**config.mk**
```make
export PLATFORM = asap7
export DESIGN_NAME = linesensor_timer
export DESIGN_NICKNAME = d
export VERILOG_FILES = /design/src/rtl/linesensor_timer.sv
export SDC_FILE = /design/constraint.sdc
export NUM_CORES = 1
export LEC_CHECK = 0
export ABC_AREA = 0
export BUFFER_PORTS_ARGS = -buffer_cell BUFx2_ASAP7_75t_R
export CORE_MARGIN = 0.75
export CORE_UTILIZATION = 35
export CORNER = BC
export DETAILED_ROUTE_END_ITERATION = 8
export MAX_ROUTING_LAYER = M5
export PLACE_DENSITY = 0.65
export SYNTH_ARGS = -nofsm -noshare
export SYNTH_HDL_FRONTEND = slang
export SYNTH_SLANG_ARGS = --single-unit
export TNS_END_PERCENT = 50
```
**constraint.sdc**
```tcl
# times in ps, capacitances in fF
create_clock -name clk -period 292 [get_ports clk]
set_input_delay 29.2 -clock clk [delete_from_list [all_inputs] [get_ports clk]]
set_output_delay 29.2 -clock clk [all_outputs]
set_load 2 [all_outputs]
```
**src/rtl/linesensor_timer.sv**
```systemverilog
// Linear image sensor timing generator.
// Produces the sensor clock (sclk), the start/integrate pulse (sst) and a
// one-clk readout trigger (otrig). It sequences single-shot, N-frame or
// free-running acquisitions, using an exposure length sampled at each frame.
// Every frame runs LEAD -> EXPOSE -> TAIL -> READ. All phase changes happen on
// the internal tick, which coincides with the falling edge of sclk.
module linesensor_timer #(
   parameter int unsigned DIV        = 8,    // clk cycles per sclk period (even, >= 4)
   parameter int unsigned CNT_W      = 32,   // exposure / phase counter width
   parameter int unsigned FRM_W      = 16,   // frame request / frame count width
   parameter int unsigned LEAD_TICKS = 5,    // ticks sst is high before exposure
   parameter int unsigned TAIL_TICKS = 88,   // ticks from sst fall to otrig
   parameter int unsigned READ_TICKS = 286   // ticks reserved for readout
) (
   input  logic             clk,
   input  logic             resetn,
   input  logic             start,
   input  logic             stop,
   input  logic             abort,
   input  logic [CNT_W-1:0] exposure,
   input  logic [FRM_W-1:0] frames,
   output logic             sclk,
   output logic             sst,
   output logic             otrig,
   output logic             busy,
   output logic             frame_done,
   output logic [FRM_W-1:0] frame_cnt
);

   // ------------------------------------------------------------------
   // Divider
   // ------------------------------------------------------------------
   localparam int unsigned DCNT_W = $clog2(DIV);

   localparam logic [DCNT_W-1:0] DCNT_LAST = DCNT_W'(DIV - 1);
   localparam logic [DCNT_W-1:0] DCNT_HALF = DCNT_W'(DIV / 2);
   localparam logic [DCNT_W-1:0] DCNT_TICK = DCNT_W'(DIV / 2 - 1);

   localparam logic [CNT_W-1:0] LEAD_LOAD = CNT_W'(LEAD_TICKS);
   localparam logic [CNT_W-1:0] TAIL_LOAD = CNT_W'(TAIL_TICKS);
   localparam logic [CNT_W-1:0] READ_LOAD = CNT_W'(READ_TICKS);
   localparam logic [CNT_W-1:0] CNT_ONE   = CNT_W'(1);

   logic [DCNT_W-1:0] dcnt_q;
   logic [DCNT_W-1:0] dcnt_d;
   logic              sclk_q;
   logic              tick;

   // Next divider count: free-running 0..DIV-1.
   always_comb begin
      // NOTE: give every always_comb output a default first so no path can leave it unassigned and infer a latch.
      dcnt_d = dcnt_q + 1'b1;
      if (dcnt_q == DCNT_LAST) begin
         dcnt_d = '0;
      end
   end

   // The tick is the last cycle of the sclk high half; on that edge sclk falls
   // and the sequencer advances, so sst/otrig move with the sclk falling edge.
   assign tick = (dcnt_q == DCNT_TICK);

   // Divider counter and registered sclk, high while the count is in the first half.
   always_ff @(posedge clk or negedge resetn) begin
      if (!resetn) begin
         dcnt_q <= '0;
         sclk_q <= 1'b0;
      end else begin
         // NOTE: sequential state uses non-blocking assignments so every register samples pre-edge values.
         dcnt_q <= dcnt_d;
         sclk_q <= (dcnt_d < DCNT_HALF);
      end
   end

   // ------------------------------------------------------------------
   // Acquisition sequencer
   // ------------------------------------------------------------------
   typedef enum logic [2:0] {
      ST_IDLE,
      ST_LEAD,
      ST_EXPOSE,
      ST_TAIL,
      ST_READ
   } state_e;

   state_e           state_q;
   logic [CNT_W-1:0] cnt_q;         // ticks remaining in the current phase
   logic [CNT_W-1:0] exp_q;         // exposure latched at LEAD entry
   logic [FRM_W-1:0] frm_req_q;     // frames requested, latched at start
   logic [FRM_W-1:0] frame_cnt_q;
   logic             arm_q;         // start seen, waiting for the first tick
   logic             stop_pend_q;   // finish this frame then go idle
   logic             sst_q;
   logic             otrig_q;
   logic             busy_q;
   logic             frame_done_q;

   logic [FRM_W-1:0] frame_nxt;
   logic             phase_end;
   logic             last_frame;

   // A phase loaded with N lasts max(N,1) ticks: it ends on the tick where
   // the remaining count is 1 or already 0.
   assign phase_end  = tick && (cnt_q <= CNT_ONE);
   assign frame_nxt  = frame_cnt_q + 1'b1;
   assign last_frame = (frm_req_q != '0) && (frame_nxt == frm_req_q);

   // Sequencer state, phase counter and registered outputs.
   always_ff @(posedge clk or negedge resetn) begin
      if (!resetn) begin
         state_q      <= ST_IDLE;
         cnt_q        <= '0;
         exp_q        <= '0;
         frm_req_q    <= '0;
         frame_cnt_q  <= '0;
         arm_q        <= 1'b0;
         stop_pend_q  <= 1'b0;
         sst_q        <= 1'b0;
         otrig_q      <= 1'b0;
         busy_q       <= 1'b0;
         frame_done_q <= 1'b0;
      end else begin
         // Pulse outputs default low and are raised only on their edge.
         otrig_q      <= 1'b0;
         frame_done_q <= 1'b0;

         if (abort) begin
            // Abort beats start and stop; frame_cnt keeps its value.
            state_q     <= ST_IDLE;
            arm_q       <= 1'b0;
            stop_pend_q <= 1'b0;
            sst_q       <= 1'b0;
            busy_q      <= 1'b0;
         end else begin
            if (stop && busy_q) begin
               stop_pend_q <= 1'b1;
            end

            unique case (state_q)
               ST_IDLE: begin
                  if (start && !busy_q) begin
                     frm_req_q   <= frames;
                     frame_cnt_q <= '0;
                     arm_q       <= 1'b1;
                     busy_q      <= 1'b1;
                  end else if (arm_q && tick) begin
                     arm_q   <= 1'b0;
                     state_q <= ST_LEAD;
                     cnt_q   <= LEAD_LOAD;
                     exp_q   <= exposure;
                     sst_q   <= 1'b1;
                  end
               end

               ST_LEAD: begin
                  if (phase_end) begin
                     state_q <= ST_EXPOSE;
                     cnt_q   <= exp_q;
                  end else if (tick) begin
                     cnt_q <= cnt_q - 1'b1;
                  end
               end

               ST_EXPOSE: begin
                  if (phase_end) begin
                     state_q <= ST_TAIL;
                     cnt_q   <= TAIL_LOAD;
                     sst_q   <= 1'b0;
                  end else if (tick) begin
                     cnt_q <= cnt_q - 1'b1;
                  end
               end

               ST_TAIL: begin
                  if (phase_end) begin
                     state_q <= ST_READ;
                     cnt_q   <= READ_LOAD;
                     otrig_q <= 1'b1;
                  end else if (tick) begin
                     cnt_q <= cnt_q - 1'b1;
                  end
               end

               ST_READ: begin
                  if (phase_end) begin
                     frame_done_q <= 1'b1;
                     frame_cnt_q  <= frame_nxt;
                     // A stop arriving on this very clk still counts as pending.
                     if (stop_pend_q || stop || last_frame) begin
                        state_q     <= ST_IDLE;
                        stop_pend_q <= 1'b0;
                        busy_q      <= 1'b0;
                     end else begin
                        // Next frame starts on the same tick, no gap.
                        state_q <= ST_LEAD;
                        cnt_q   <= LEAD_LOAD;
                        exp_q   <= exposure;
                        sst_q   <= 1'b1;
                     end
                  end else if (tick) begin
                     cnt_q <= cnt_q - 1'b1;
                  end
               end

               default: begin
                  state_q <= ST_IDLE;
                  sst_q   <= 1'b0;
                  busy_q  <= 1'b0;
               end
            endcase
         end
      end
   end

   assign sclk       = sclk_q;
   assign sst        = sst_q;
   assign otrig      = otrig_q;
   assign busy       = busy_q;
   assign frame_done = frame_done_q;
   assign frame_cnt  = frame_cnt_q;

endmodule

```
==> results of run 1 <==
-- cells by family (layout without fill, tap and decap cells) --
kind of cell | Yosys count | count (layout)
xor+xnor | 42 | 42
flops | 109 | 109
other cells | 1 | 109
compound gates | 214 | 214
buf+inv | 125 | 351
simple gates | 215 | 215
-- flip-flops by register name, indices dropped and copies added (netlist names) --
register     flops
arm_q            1
busy             1
cnt_q           32
dcnt_q           3
exp_q           32
frame_cnt       16
frame_done       1
frm_req_q       16
otrig            1
sclk             1
sst              1
state_q          3
stop_pend_q      1
-- synth_stat cells (all sizes together) --
master	n	area, um2
OA21	32	3.27
AND5	10	1.17
AO21	63	5.51
AND2	30	2.62
AO33	1	0.146
NOR2	32	2.80
AO32	49	5.73
OA31	2	0.437
TIEHI	1	0.0437
OR2	10	0.875
OAI22	5	0.729
OA22	3	0.437
AOI221	1	0.204
OR3	16	1.40
OA211	9	1.05
OAI21	19	2.22
XNOR2	24	3.88
DFFASRHQN	109	41.3
AO221	2	0.292
XOR2	18	2.89
OR4	12	1.25
BUF	46	3.79
AND3	35	3.06
AND4	25	2.55
AOI22	13	1.90
NAND2	32	2.80
NOR3	5	0.802
AOI21	9	1.05
OR5	3	0.350
INV	79	3.46
AO22	6	0.787
NAND3	5	0.802
-- routing by layer --
metal | track usage (%) | wire, um | vias up
M5 | 1.78 | 49 | 0
M1 | - | - | 3072
M6 | - | 0 | 0
M3 | 17.5 | 1190 | 581
M7 | - | 0 | -
M2 | 21.5 | 947 | 4548
M4 | 1.95 | 251 | 63
-- worst register-to-register path, stage delays in order (launching register included) --
cell,delay (ps)
DFFASRHQNx1,47
OR5x1,48
OR4x1,40
BUFx3,19
XOR2x2,24
AND5x2,23
AND5x2,28
OR4x2,23
BUFx6f,18
AO32x1,23
-- what timing repair did --
item	in CTS	in global routing
hold endpoints to repair	64	0
hold buffers	97	0
pin swaps	14	21
setup endpoints to repair	63	63
cloned	3	2
gates resized for setup	8	12
-- final timing paths --
| path | from | endpoint | slack, ps | cells past startpoint |
|---|---|---|---|---|
| worst max-delay path | frame_cnt[4] | exp_q[30] | -14 | 9 |
| worst min-delay path | resetn | exp_q[18] | 4 | 2 |
| worst max register to register | frame_cnt[4] | exp_q[30] | -14 | 9 |
| worst min register to register | dcnt_q[0] | dcnt_q[0] | 39 | 0 |
| max in group asynchronous | resetn | frame_cnt[9] | 199 | 3 |
| min in group clk | abort | state_q[2] | 7 | 3 |
-- power by group --
part	internal (mW)	switching, mW
Combinational	0.546	0.489
Sequential	0.680	0.122
Clock	0.0946	0.214
Total	1.32	0.825
-- area by class of cell --
cell class              instances  area [um2]
clock buffers                   9       0.919
inverters                      79        3.46
clock inverters                 7        1.33
flip-flops and latches        109        41.3
multi-input cells             471        51.7
well taps                     124        3.62
tie cells                     109        4.77
repair buffers                256        20.7
fillers                      1384         154
-- through the flow --
step / hold WS [ps] / instance area (um2) / std cells / utilization [%]
floorplan: 12.3 / 105 / 814 / -
global placement: 38.7 / 117 / 1046 / 41.6
detailed placement: 38.1 / 117 / 1046 / 41.6
CTS: 5.07 / 127 / 1162 / 45.1
global route: 4.73 / 128 / 1164 / 45.3
finish: 4.29 / 128 / 1164 / 45.3
==> impl_metrics.csv, run 1 <==
group,metric,value,unit
global_route,grt_pass1_wl,3820,um
sta,setup_tns,-606,ps
critical_path,worst_path_largest_cell_delay,48,ps
global_route,grt_pass1_vias,7527,
synth,synth.avg_cell_area,0.141,um2
sta,final_max_slew_viol_count,0,
run_status,failed_checks,"setup timing",
sta,grt_setup_unrepaired,"true",
critical_path,required,331,ps
sta,fin_skew,4.74,ps
synth,synth_xor_area_share,6.79,%
synth,synthAdderAreaFrac,0,%
sta,max_freq,3270,MHz
synth,yosysUniqueCellTypes,36,
sta,finalSetupViolCount,63,
detailed_routing,viasPerCell,7.10,
synth,synthCells,706,
cells_and_area,antenna_cells,0,
critical_path,crit_top_cell,"AND5x2",
power_and_ir_drop,p_leak,72.4,nW
detailed_routing,drt_pass1_iterations,4,
cells_and_area,final_cell_mix,"170 x BUFx2, 109 x DFFASRHQNx1, 109 x TIEHIx1, 79 x INVx1, 71 x BUFx3",
detailed_routing,dr.first_iter.drc_count,202,
global_route,track_usage,11.4,%
clocking,cts_tree,"done",
floorplan,boundaryPins,74,
clocking,cts_buffer_depth,2,
floorplan,floorplan.initialDensity,35.3,%
clocking,path_clk_slew,26,ps
run,maxCapViolCount,0,
clocking,htree_levels,3,
power_and_ir_drop,cellPowerDensity,16800,nW/um2
global_route,grt_max_degree,37,
floorplan,dieArea,337,um2
place,dp_slack,-11.3,ps
hold_path,hold_path_class,"in -> async",
critical_path,critPathTopFamily,"simple AND/OR/NAND/NOR gates",
critical_path,arrival,345,ps
synth,netlist_area,99.6,um2
sta,hold_viol,0,
detailed_routing,vias,8264,
critical_path,cp-end-kind,"flop",
detailed_routing,drc,0,
sta,tightest_slew,141,ps
cells_and_area,area_growth,28.3,%
detailed_routing,wl_per_cell,2.09,um
place,place_congestion,0.650,
floorplan,rows,62,
synth,yosysWarnings,1,
clocking,cts_buffers,9,
clocking,clock_latency,53,ps
critical_path,crit_type,"reg -> reg",
sta,relSlewSlack,56.0,%
run_status,status,"finished, violations left",
clocking,cts_root_buf,"BUFx4",
cells_and_area,layout-drive-gt1-share,39.4,%
synth,synth_seq_cells,109,
critical_path,path_cells,"OR5x1, OR4x1, BUFx3, XOR2x2, AND5x2, AND5x2, OR4x2, BUFx6f, AO32x1",
cells_and_area,num-nets-final,1088,
critical_path,crit_fanout,8,
synth,yosysSeqAreaShare,41.5,%
clocking,cts_setup_buffers,0,
sta,period_share,105,%
sta,post-route-min-period,306,ps
power_and_ir_drop,vdd_drop_max,5.60,mV
place,dp_hpwl,1750,um
synth,yosys.area_share.simple,20.6,%
floorplan,die_x,18.4,um
global_route,grt.overflow.total,0,
power_and_ir_drop,totalPowerFinal,2.15,mW
synth,synth_comb_area_leader,"compound AO/OA/AOI/OAI gates",
cells_and_area,final_common_cell,"BUFx2",
critical_path,critPathBufInv,2,
clocking,cts_sinks,109,
critical_path,cp-start-kind,"flop",
detailed_routing,ant_nets,0,
critical_path,crit_slowest_cell,"OR5x1",
place,portBuffers,73,
synth,synth_compound_area_share,23.8,%
floorplan,core,282,um2
detailed_routing,wl,2430,um
sta,worst_slack,-13.7,ps
floorplan,fp.dieH,18.4,um
Note: power is estimated with default switching activity, not from simulation.
==> inputs of run 2 (changes only) <==
--- a/config.mk
+++ b/config.mk
@@ -6,10 +6,11 @@
 export NUM_CORES = 1
 export LEC_CHECK = 0
 export ABC_AREA = 0
-export BUFFER_PORTS_ARGS = -buffer_cell BUFx2_ASAP7_75t_R
+export BUFFER_PORTS_ARGS = -buffer_cell BUFx4_ASAP7_75t_R
 export CORE_MARGIN = 0.75
 export CORE_UTILIZATION = 35
 export CORNER = BC
+export CTS_BUF_LIST = BUFx2_ASAP7_75t_R BUFx4_ASAP7_75t_R BUFx8_ASAP7_75t_R
 export DETAILED_ROUTE_END_ITERATION = 8
 export MAX_ROUTING_LAYER = M5
 export PLACE_DENSITY = 0.65
==> run 2 against run 1 <==
Against the previous run:
- clock-buffer cell count grew 3
- sequential share of layout area is 0.74 points higher
- critical path depth unchanged
- the run still ends with setup timing unresolved
- sequential power is essentially flat
- global-route usage is essentially flat
- largest cell class unchanged
==> impl_metrics.csv, run 2 (synthesis gave the netlist of run 1 again) <==
group,metric,value,unit
global_route,grt.overflow.total,0,
sta,hold_slack,3.38,ps
run_status,failed_checks,"setup timing",
cells_and_area,antenna_cells,0,
cells_and_area,top_regs,"cnt_q (32), exp_q (32)",
detailed_routing,drc,0,
sta,period_share,106,%
critical_path,r2r_end,"cnt_q[17]",
detailed_routing,dr.first_iter.drc_count,200,
sta,hold_viol,0,
critical_path,reg2reg_depth,9,
critical_path,arrival,357,ps
clocking,cts_tree,"done",
clocking,htree_levels,3,
sta,fin_skew,4.31,ps
critical_path,cp-end-kind,"flop",
place,place_congestion,0.651,
clocking,cts_buffer_depth,2,
detailed_routing,wl,2420,um
floorplan,fp.dieH,18.4,um
critical_path,crit_fanout,8,
detailed_routing,wl_per_cell,2.17,um
floorplan,floorplan.initialDensity,35.3,%
sta,max_freq,3230,MHz
power_and_ir_drop,cellPowerDensity,16800,nW/um2
detailed_routing,vias,8048,
critical_path,crit_end,"cnt_q[17]",
critical_path,required,340,ps
floorplan,die_x,18.4,um
clocking,path_clk_slew,23,ps
critical_path,r2r-start,"frame_cnt[0]",
cells_and_area,utilization,44.3,%
cells_and_area,layout-drive-gt1-share,36.2,%
clocking,cts_setup_buffers,0,
floorplan,boundaryPins,74,
clocking,cts_sinks,109,
power_and_ir_drop,vdd_drop_max,6.10,mV
cells_and_area,multi_input_area,51.4,um2
clocking,clock_latency,52,ps
sta,post-route-min-period,309,ps
sta,final_max_slew_viol_count,0,
cells_and_area,fillers,1387,
clocking,cts_root_buf,"BUFx4",
run_status,status,"finished, violations left",
critical_path,cp-start-kind,"flop",
sta,grt_setup_unrepaired,"true",
cells_and_area,regArea,41.3,um2
floorplan,core,282,um2
floorplan,rows,62,
sta,worst_slack,-17.3,ps
detailed_routing,drt_pass1_iterations,4,
sta,relSlewSlack,63.0,%
critical_path,crit_type,"reg -> reg",
place,portBuffers,73,
global_route,grt_max_degree,58,
global_route,track_usage,11.4,%
sta,finalSetupViolCount,64,
cells_and_area,num-nets-final,1038,
cells_and_area,final_cell_mix,"109 x DFFASRHQNx1, 109 x TIEHIx1, 82 x BUFx4, 79 x INVx1, 66 x BUFx3",
power_and_ir_drop,p_leak,71.7,nW
cells_and_area,area_growth,25.4,%
sta,tightest_slew,118,ps
detailed_routing,ant_nets,0,
clocking,cts_buffers,9,
critical_path,ff2ff_setup_slack,-17,ps
detailed_routing,viasPerCell,7.23,
place,dp_hpwl,1770,um
critical_path,critPathLaunch,"frame_cnt[0]",
global_route,grt_pass1_vias,7274,
hold_path,hold_path_class,"in -> reg",
global_route,grt_pass1_wl,3760,um
power_and_ir_drop,totalPowerFinal,2.10,mW
run,maxCapViolCount,0,
floorplan,dieArea,337,um2
## run 2: cell types whose count changed in the layout (fill, tap and decap cells not counted), sizes merged
cell | previous run | this run
BUF | 265 | 218
CKINVDC | 3 | 0
INV | 83 | 82
## run 2: worst min path at each step
stage | startpoint | end | depth (start not counted) | slack (ps)
final | exposure[9] | exp_q[9] | 3 | 3
after global routing | exposure[19] | exp_q[19] | 3 | 0.1
after CTS | exposure[18] | exp_q[18] | 3 | 1
after detailed placement | cnt_q[16] | cnt_q[16] | 1 | 38
after global placement | cnt_q[16] | cnt_q[16] | 1 | 38
after floorplan | resetn | arm_q | 0 | 12
## run 2: final cells by class
class	count	share of cell area, %
multi-input cells	471	41.1
flip-flops and latches	109	33.1
well taps	124	2.89
clock inverters	3	0.222
repair buffers	206	15.2
inverters	79	2.77
tie cells	109	3.82
clock buffers	12	0.910
## run 2: power breakdown
part	total, mW	leakage, nW	switching [mW]	internal (mW)
clock network	0.280	1.03	0.186	0.0944
logic	1.02	58.9	0.477	0.541
registers	0.805	11.8	0.125	0.680
## run 2: through the flow
stage | setup slack [ps] | setup TNS [ps] | instances | instance area, um2
3_3_place_gp | -9.20 | -366 | 1042 | 119
2_1_floorplan | -8.28 | -240 | 814 | 105
3_5_place_dp | -12.1 | -540 | 1042 | 119
5_1_grt | -23.6 | -1166 | 1113 | 125
4_1_cts | -13.7 | -656 | 1108 | 124
6_report | -17.3 | -772 | 1113 | 125
## run 2: metal layers
| layer | GRT usage (%) | up-vias | routed length [um] |
|---|---|---|---|
| M7 | - | - | 0 |
| M6 | - | 0 | 0 |
| M5 | 2.37 | 0 | 68 |
| M4 | 1.87 | 71 | 237 |
| M3 | 16.7 | 544 | 1130 |
| M2 | 21.8 | 4461 | 980 |
| M1 | - | 2972 | - |
## run 2: what timing repair did
action	4_1_cts	5_1_grt
hold buffers	49	4
endpoints found under the hold margin	83	4
pin swaps	11	8
cloned	2	1
setup endpoints to repair	65	65
gates resized for setup	4	8
## run 2: worst max-delay path, cell delays in order (launching register included)
cell	delay [ps]
DFFASRHQNx1	45
OR5x2	51
OR4x2	41
XOR2x2	21
OR5x1	28
OR5x1	35
BUFx3	19
AO21x2	23
BUFx6f	18
AO22x2	20
==> inputs of run 3 (changes only) <==
--- a/config.mk
+++ b/config.mk
@@ -14,6 +14,7 @@
 export DETAILED_ROUTE_END_ITERATION = 8
 export MAX_ROUTING_LAYER = M5
 export PLACE_DENSITY = 0.65
+export SKIP_LAST_GASP = 1
 export SYNTH_ARGS = -nofsm -noshare
 export SYNTH_HDL_FRONTEND = slang
 export SYNTH_SLANG_ARGS = --single-unit
==> run 3 against run 2 <==
Against the previous run:
- the flow still finishes with violations (setup timing)
- critical endpoint is now exp_q[12]
- worst setup slack worse by 0.37 ps
- clock-buffer cell count unchanged
- flip-flop and latch count unchanged
- cell count unchanged
- first-iteration DRC count up 18%
- clock skew up 0.22 ps
==> impl_metrics.csv, run 3 (synthesis gave the netlist of run 1 again) <==
group,metric,value,unit
run_status,status,"finished, violations left",
run_status,failed_checks,"setup timing",
power_and_ir_drop,totalPowerFinal,2.10,mW
critical_path,ff2ff_setup_slack,-18,ps
critical_path,critPathLaunch,"frame_cnt[0]",
sta,hold_slack,3.04,ps
detailed_routing,viasPerCell,7.19,
cells_and_area,utilization,44.3,%
detailed_routing,dr.first_iter.drc_count,235,
critical_path,crit_end,"exp_q[12]",
critical_path,r2r-start,"frame_cnt[0]",
critical_path,crit_top_cell,"OR5x1",
floorplan,rows,62,
sta,setup_tns,-707,ps
place,portBuffers,73,
sta,period_share,106,%
cells_and_area,layout-drive-gt1-share,36.1,%
sta,max_freq,3230,MHz
cells_and_area,area_growth,25.3,%
cells_and_area,antenna_cells,0,
critical_path,crit_slowest_cell,"OR5x2",
critical_path,required,340,ps
critical_path,path_cells,"OR5x2, OR4x2, XOR2x2, OR5x1, OR5x1, AO32x2, BUFx6f, AO32x1",
clocking,htree_levels,3,
run,maxCapViolCount,0,
floorplan,boundaryPins,74,
global_route,grt_pass1_vias,7281,
clocking,cts_buffer_depth,2,
floorplan,floorplan.initialDensity,35.3,%
global_route,grtUsagem2,21.8,%
place,place_congestion,0.651,
critical_path,r2r_end,"exp_q[12]",
detailed_routing,wl_per_cell,2.15,um
sta,grt_setup_unrepaired,"true",
clocking,cts_buffers,9,
global_route,m3_usage,16.7,%
cells_and_area,stdcell_count,1113,
critical_path,critPathBufInv,1,
floorplan,core,282,um2
clocking,cts_sinks,109,
critical_path,cp-start-kind,"flop",
floorplan,die_x,18.4,um
global_route,grt_busiest_layer,"M2",
clocking,cts_tree,"done",
floorplan,dieArea,337,um2
sta,tightest_slew,117,ps
detailed_routing,drt_pass1_iterations,4,
cells_and_area,fin_area,125,um2
cells_and_area,top_regs,"cnt_q (32), exp_q (32)",
critical_path,crit_type,"reg -> reg",
global_route,grt.overflow.total,0,
cells_and_area,num-nets-final,1038,
sta,post-route-min-period,310,ps
critical_path,reg2reg_depth,8,
detailed_routing,wl_m4,253,um
critical_path,cp.depth,8,
place,place_inst,1042,
sta,fin_skew,4.53,ps
sta,worst_slack,-17.6,ps
critical_path,critPathTopFamily,"simple AND/OR/NAND/NOR gates",
cells_and_area,final_cell_mix,"109 x DFFASRHQNx1, 109 x TIEHIx1, 82 x BUFx4, 79 x INVx1, 65 x BUFx3",
global_route,track_usage,11.4,%
sta,relSlewSlack,63.6,%
power_and_ir_drop,cellPowerDensity,16800,nW/um2
detailed_routing,wl_m3,1130,um
detailed_routing,vias,7999,
place,placed_area,119,um2
critical_path,worst_path_largest_cell_delay,51,ps
detailed_routing,wl,2390,um
critical_path,arrival,358,ps
sta,hold_viol,0,
detailed_routing,ant_nets,0,
power_and_ir_drop,vdd_drop_max,6.09,mV
place,dp_hpwl,1770,um
critical_path,cp-end-kind,"flop",
clocking,cts_root_buf,"BUFx4",
power_and_ir_drop,p_leak,71.7,nW
critical_path,crit_fanout,21,
global_route,m4_usage,1.87,%
detailed_routing,drc,0,
sta,finalSetupViolCount,64,
global_route,grt_pass1_wl,3760,um
hold_path,hold_path_class,"in -> reg",
sta,final_max_slew_viol_count,0,
clocking,cts_setup_buffers,0,
global_route,grt_max_degree,58,
detailed_routing,wl_m2,943,um
clocking,clock_latency,52,ps
floorplan,fp.dieH,18.4,um
clocking,path_clk_slew,23,ps
place,dp_slack,-12.1,ps
run 3: report_power, final:
part / switching, mW / internal (mW)
logic: 0.472 / 0.540
clock network: 0.187 / 0.0944
registers: 0.125 / 0.680
total: 0.784 / 1.31
run 3: metal layers:
layer  part of all wire (%)  vias up
M7                        0        -
M6                        0        0
M5                      2.9        0
M4                       11       70
M3                       47      540
M2                       39     4417
M1                        -     2972
run 3: worst min path at each step:
stage | cells past startpoint | from | endpoint
floorplan | 0 | resetn | arm_q
global placement | 1 | cnt_q[16] | cnt_q[16]
detailed placement | 1 | cnt_q[16] | cnt_q[16]
CTS | 3 | exposure[18] | exp_q[18]
global route | 3 | exposure[14] | exp_q[14]
finish | 3 | exposure[9] | exp_q[9]
run 3: final cells by class:
| cell class | instances | area (um2) |
|---|---|---|
| Clock buffer | 12 | 1.14 |
| Clock inverter | 3 | 0.277 |
| Fill cell | 1386 | 157 |
| Inverter | 79 | 3.46 |
| Multi-Input combinational cell | 471 | 51.2 |
| Sequential cell | 109 | 41.3 |
| Tap cell | 124 | 3.62 |
| Tie cell | 109 | 4.77 |
| Timing Repair Buffer | 206 | 19.0 |
run 3: timing repair:
action,4_1_cts,5_1_grt
endpoints found under the hold margin,83,4
hold buffers,50,4
cloned,2,0
gates resized for setup,4,6
pin swaps,7,9
endpoints found under the setup margin,65,65
run 3: worst min-delay path, delay by kind of cell:
kind / cells / cell delay (ps)
buf+inv: 2 / 27
compound gates: 1 / 13
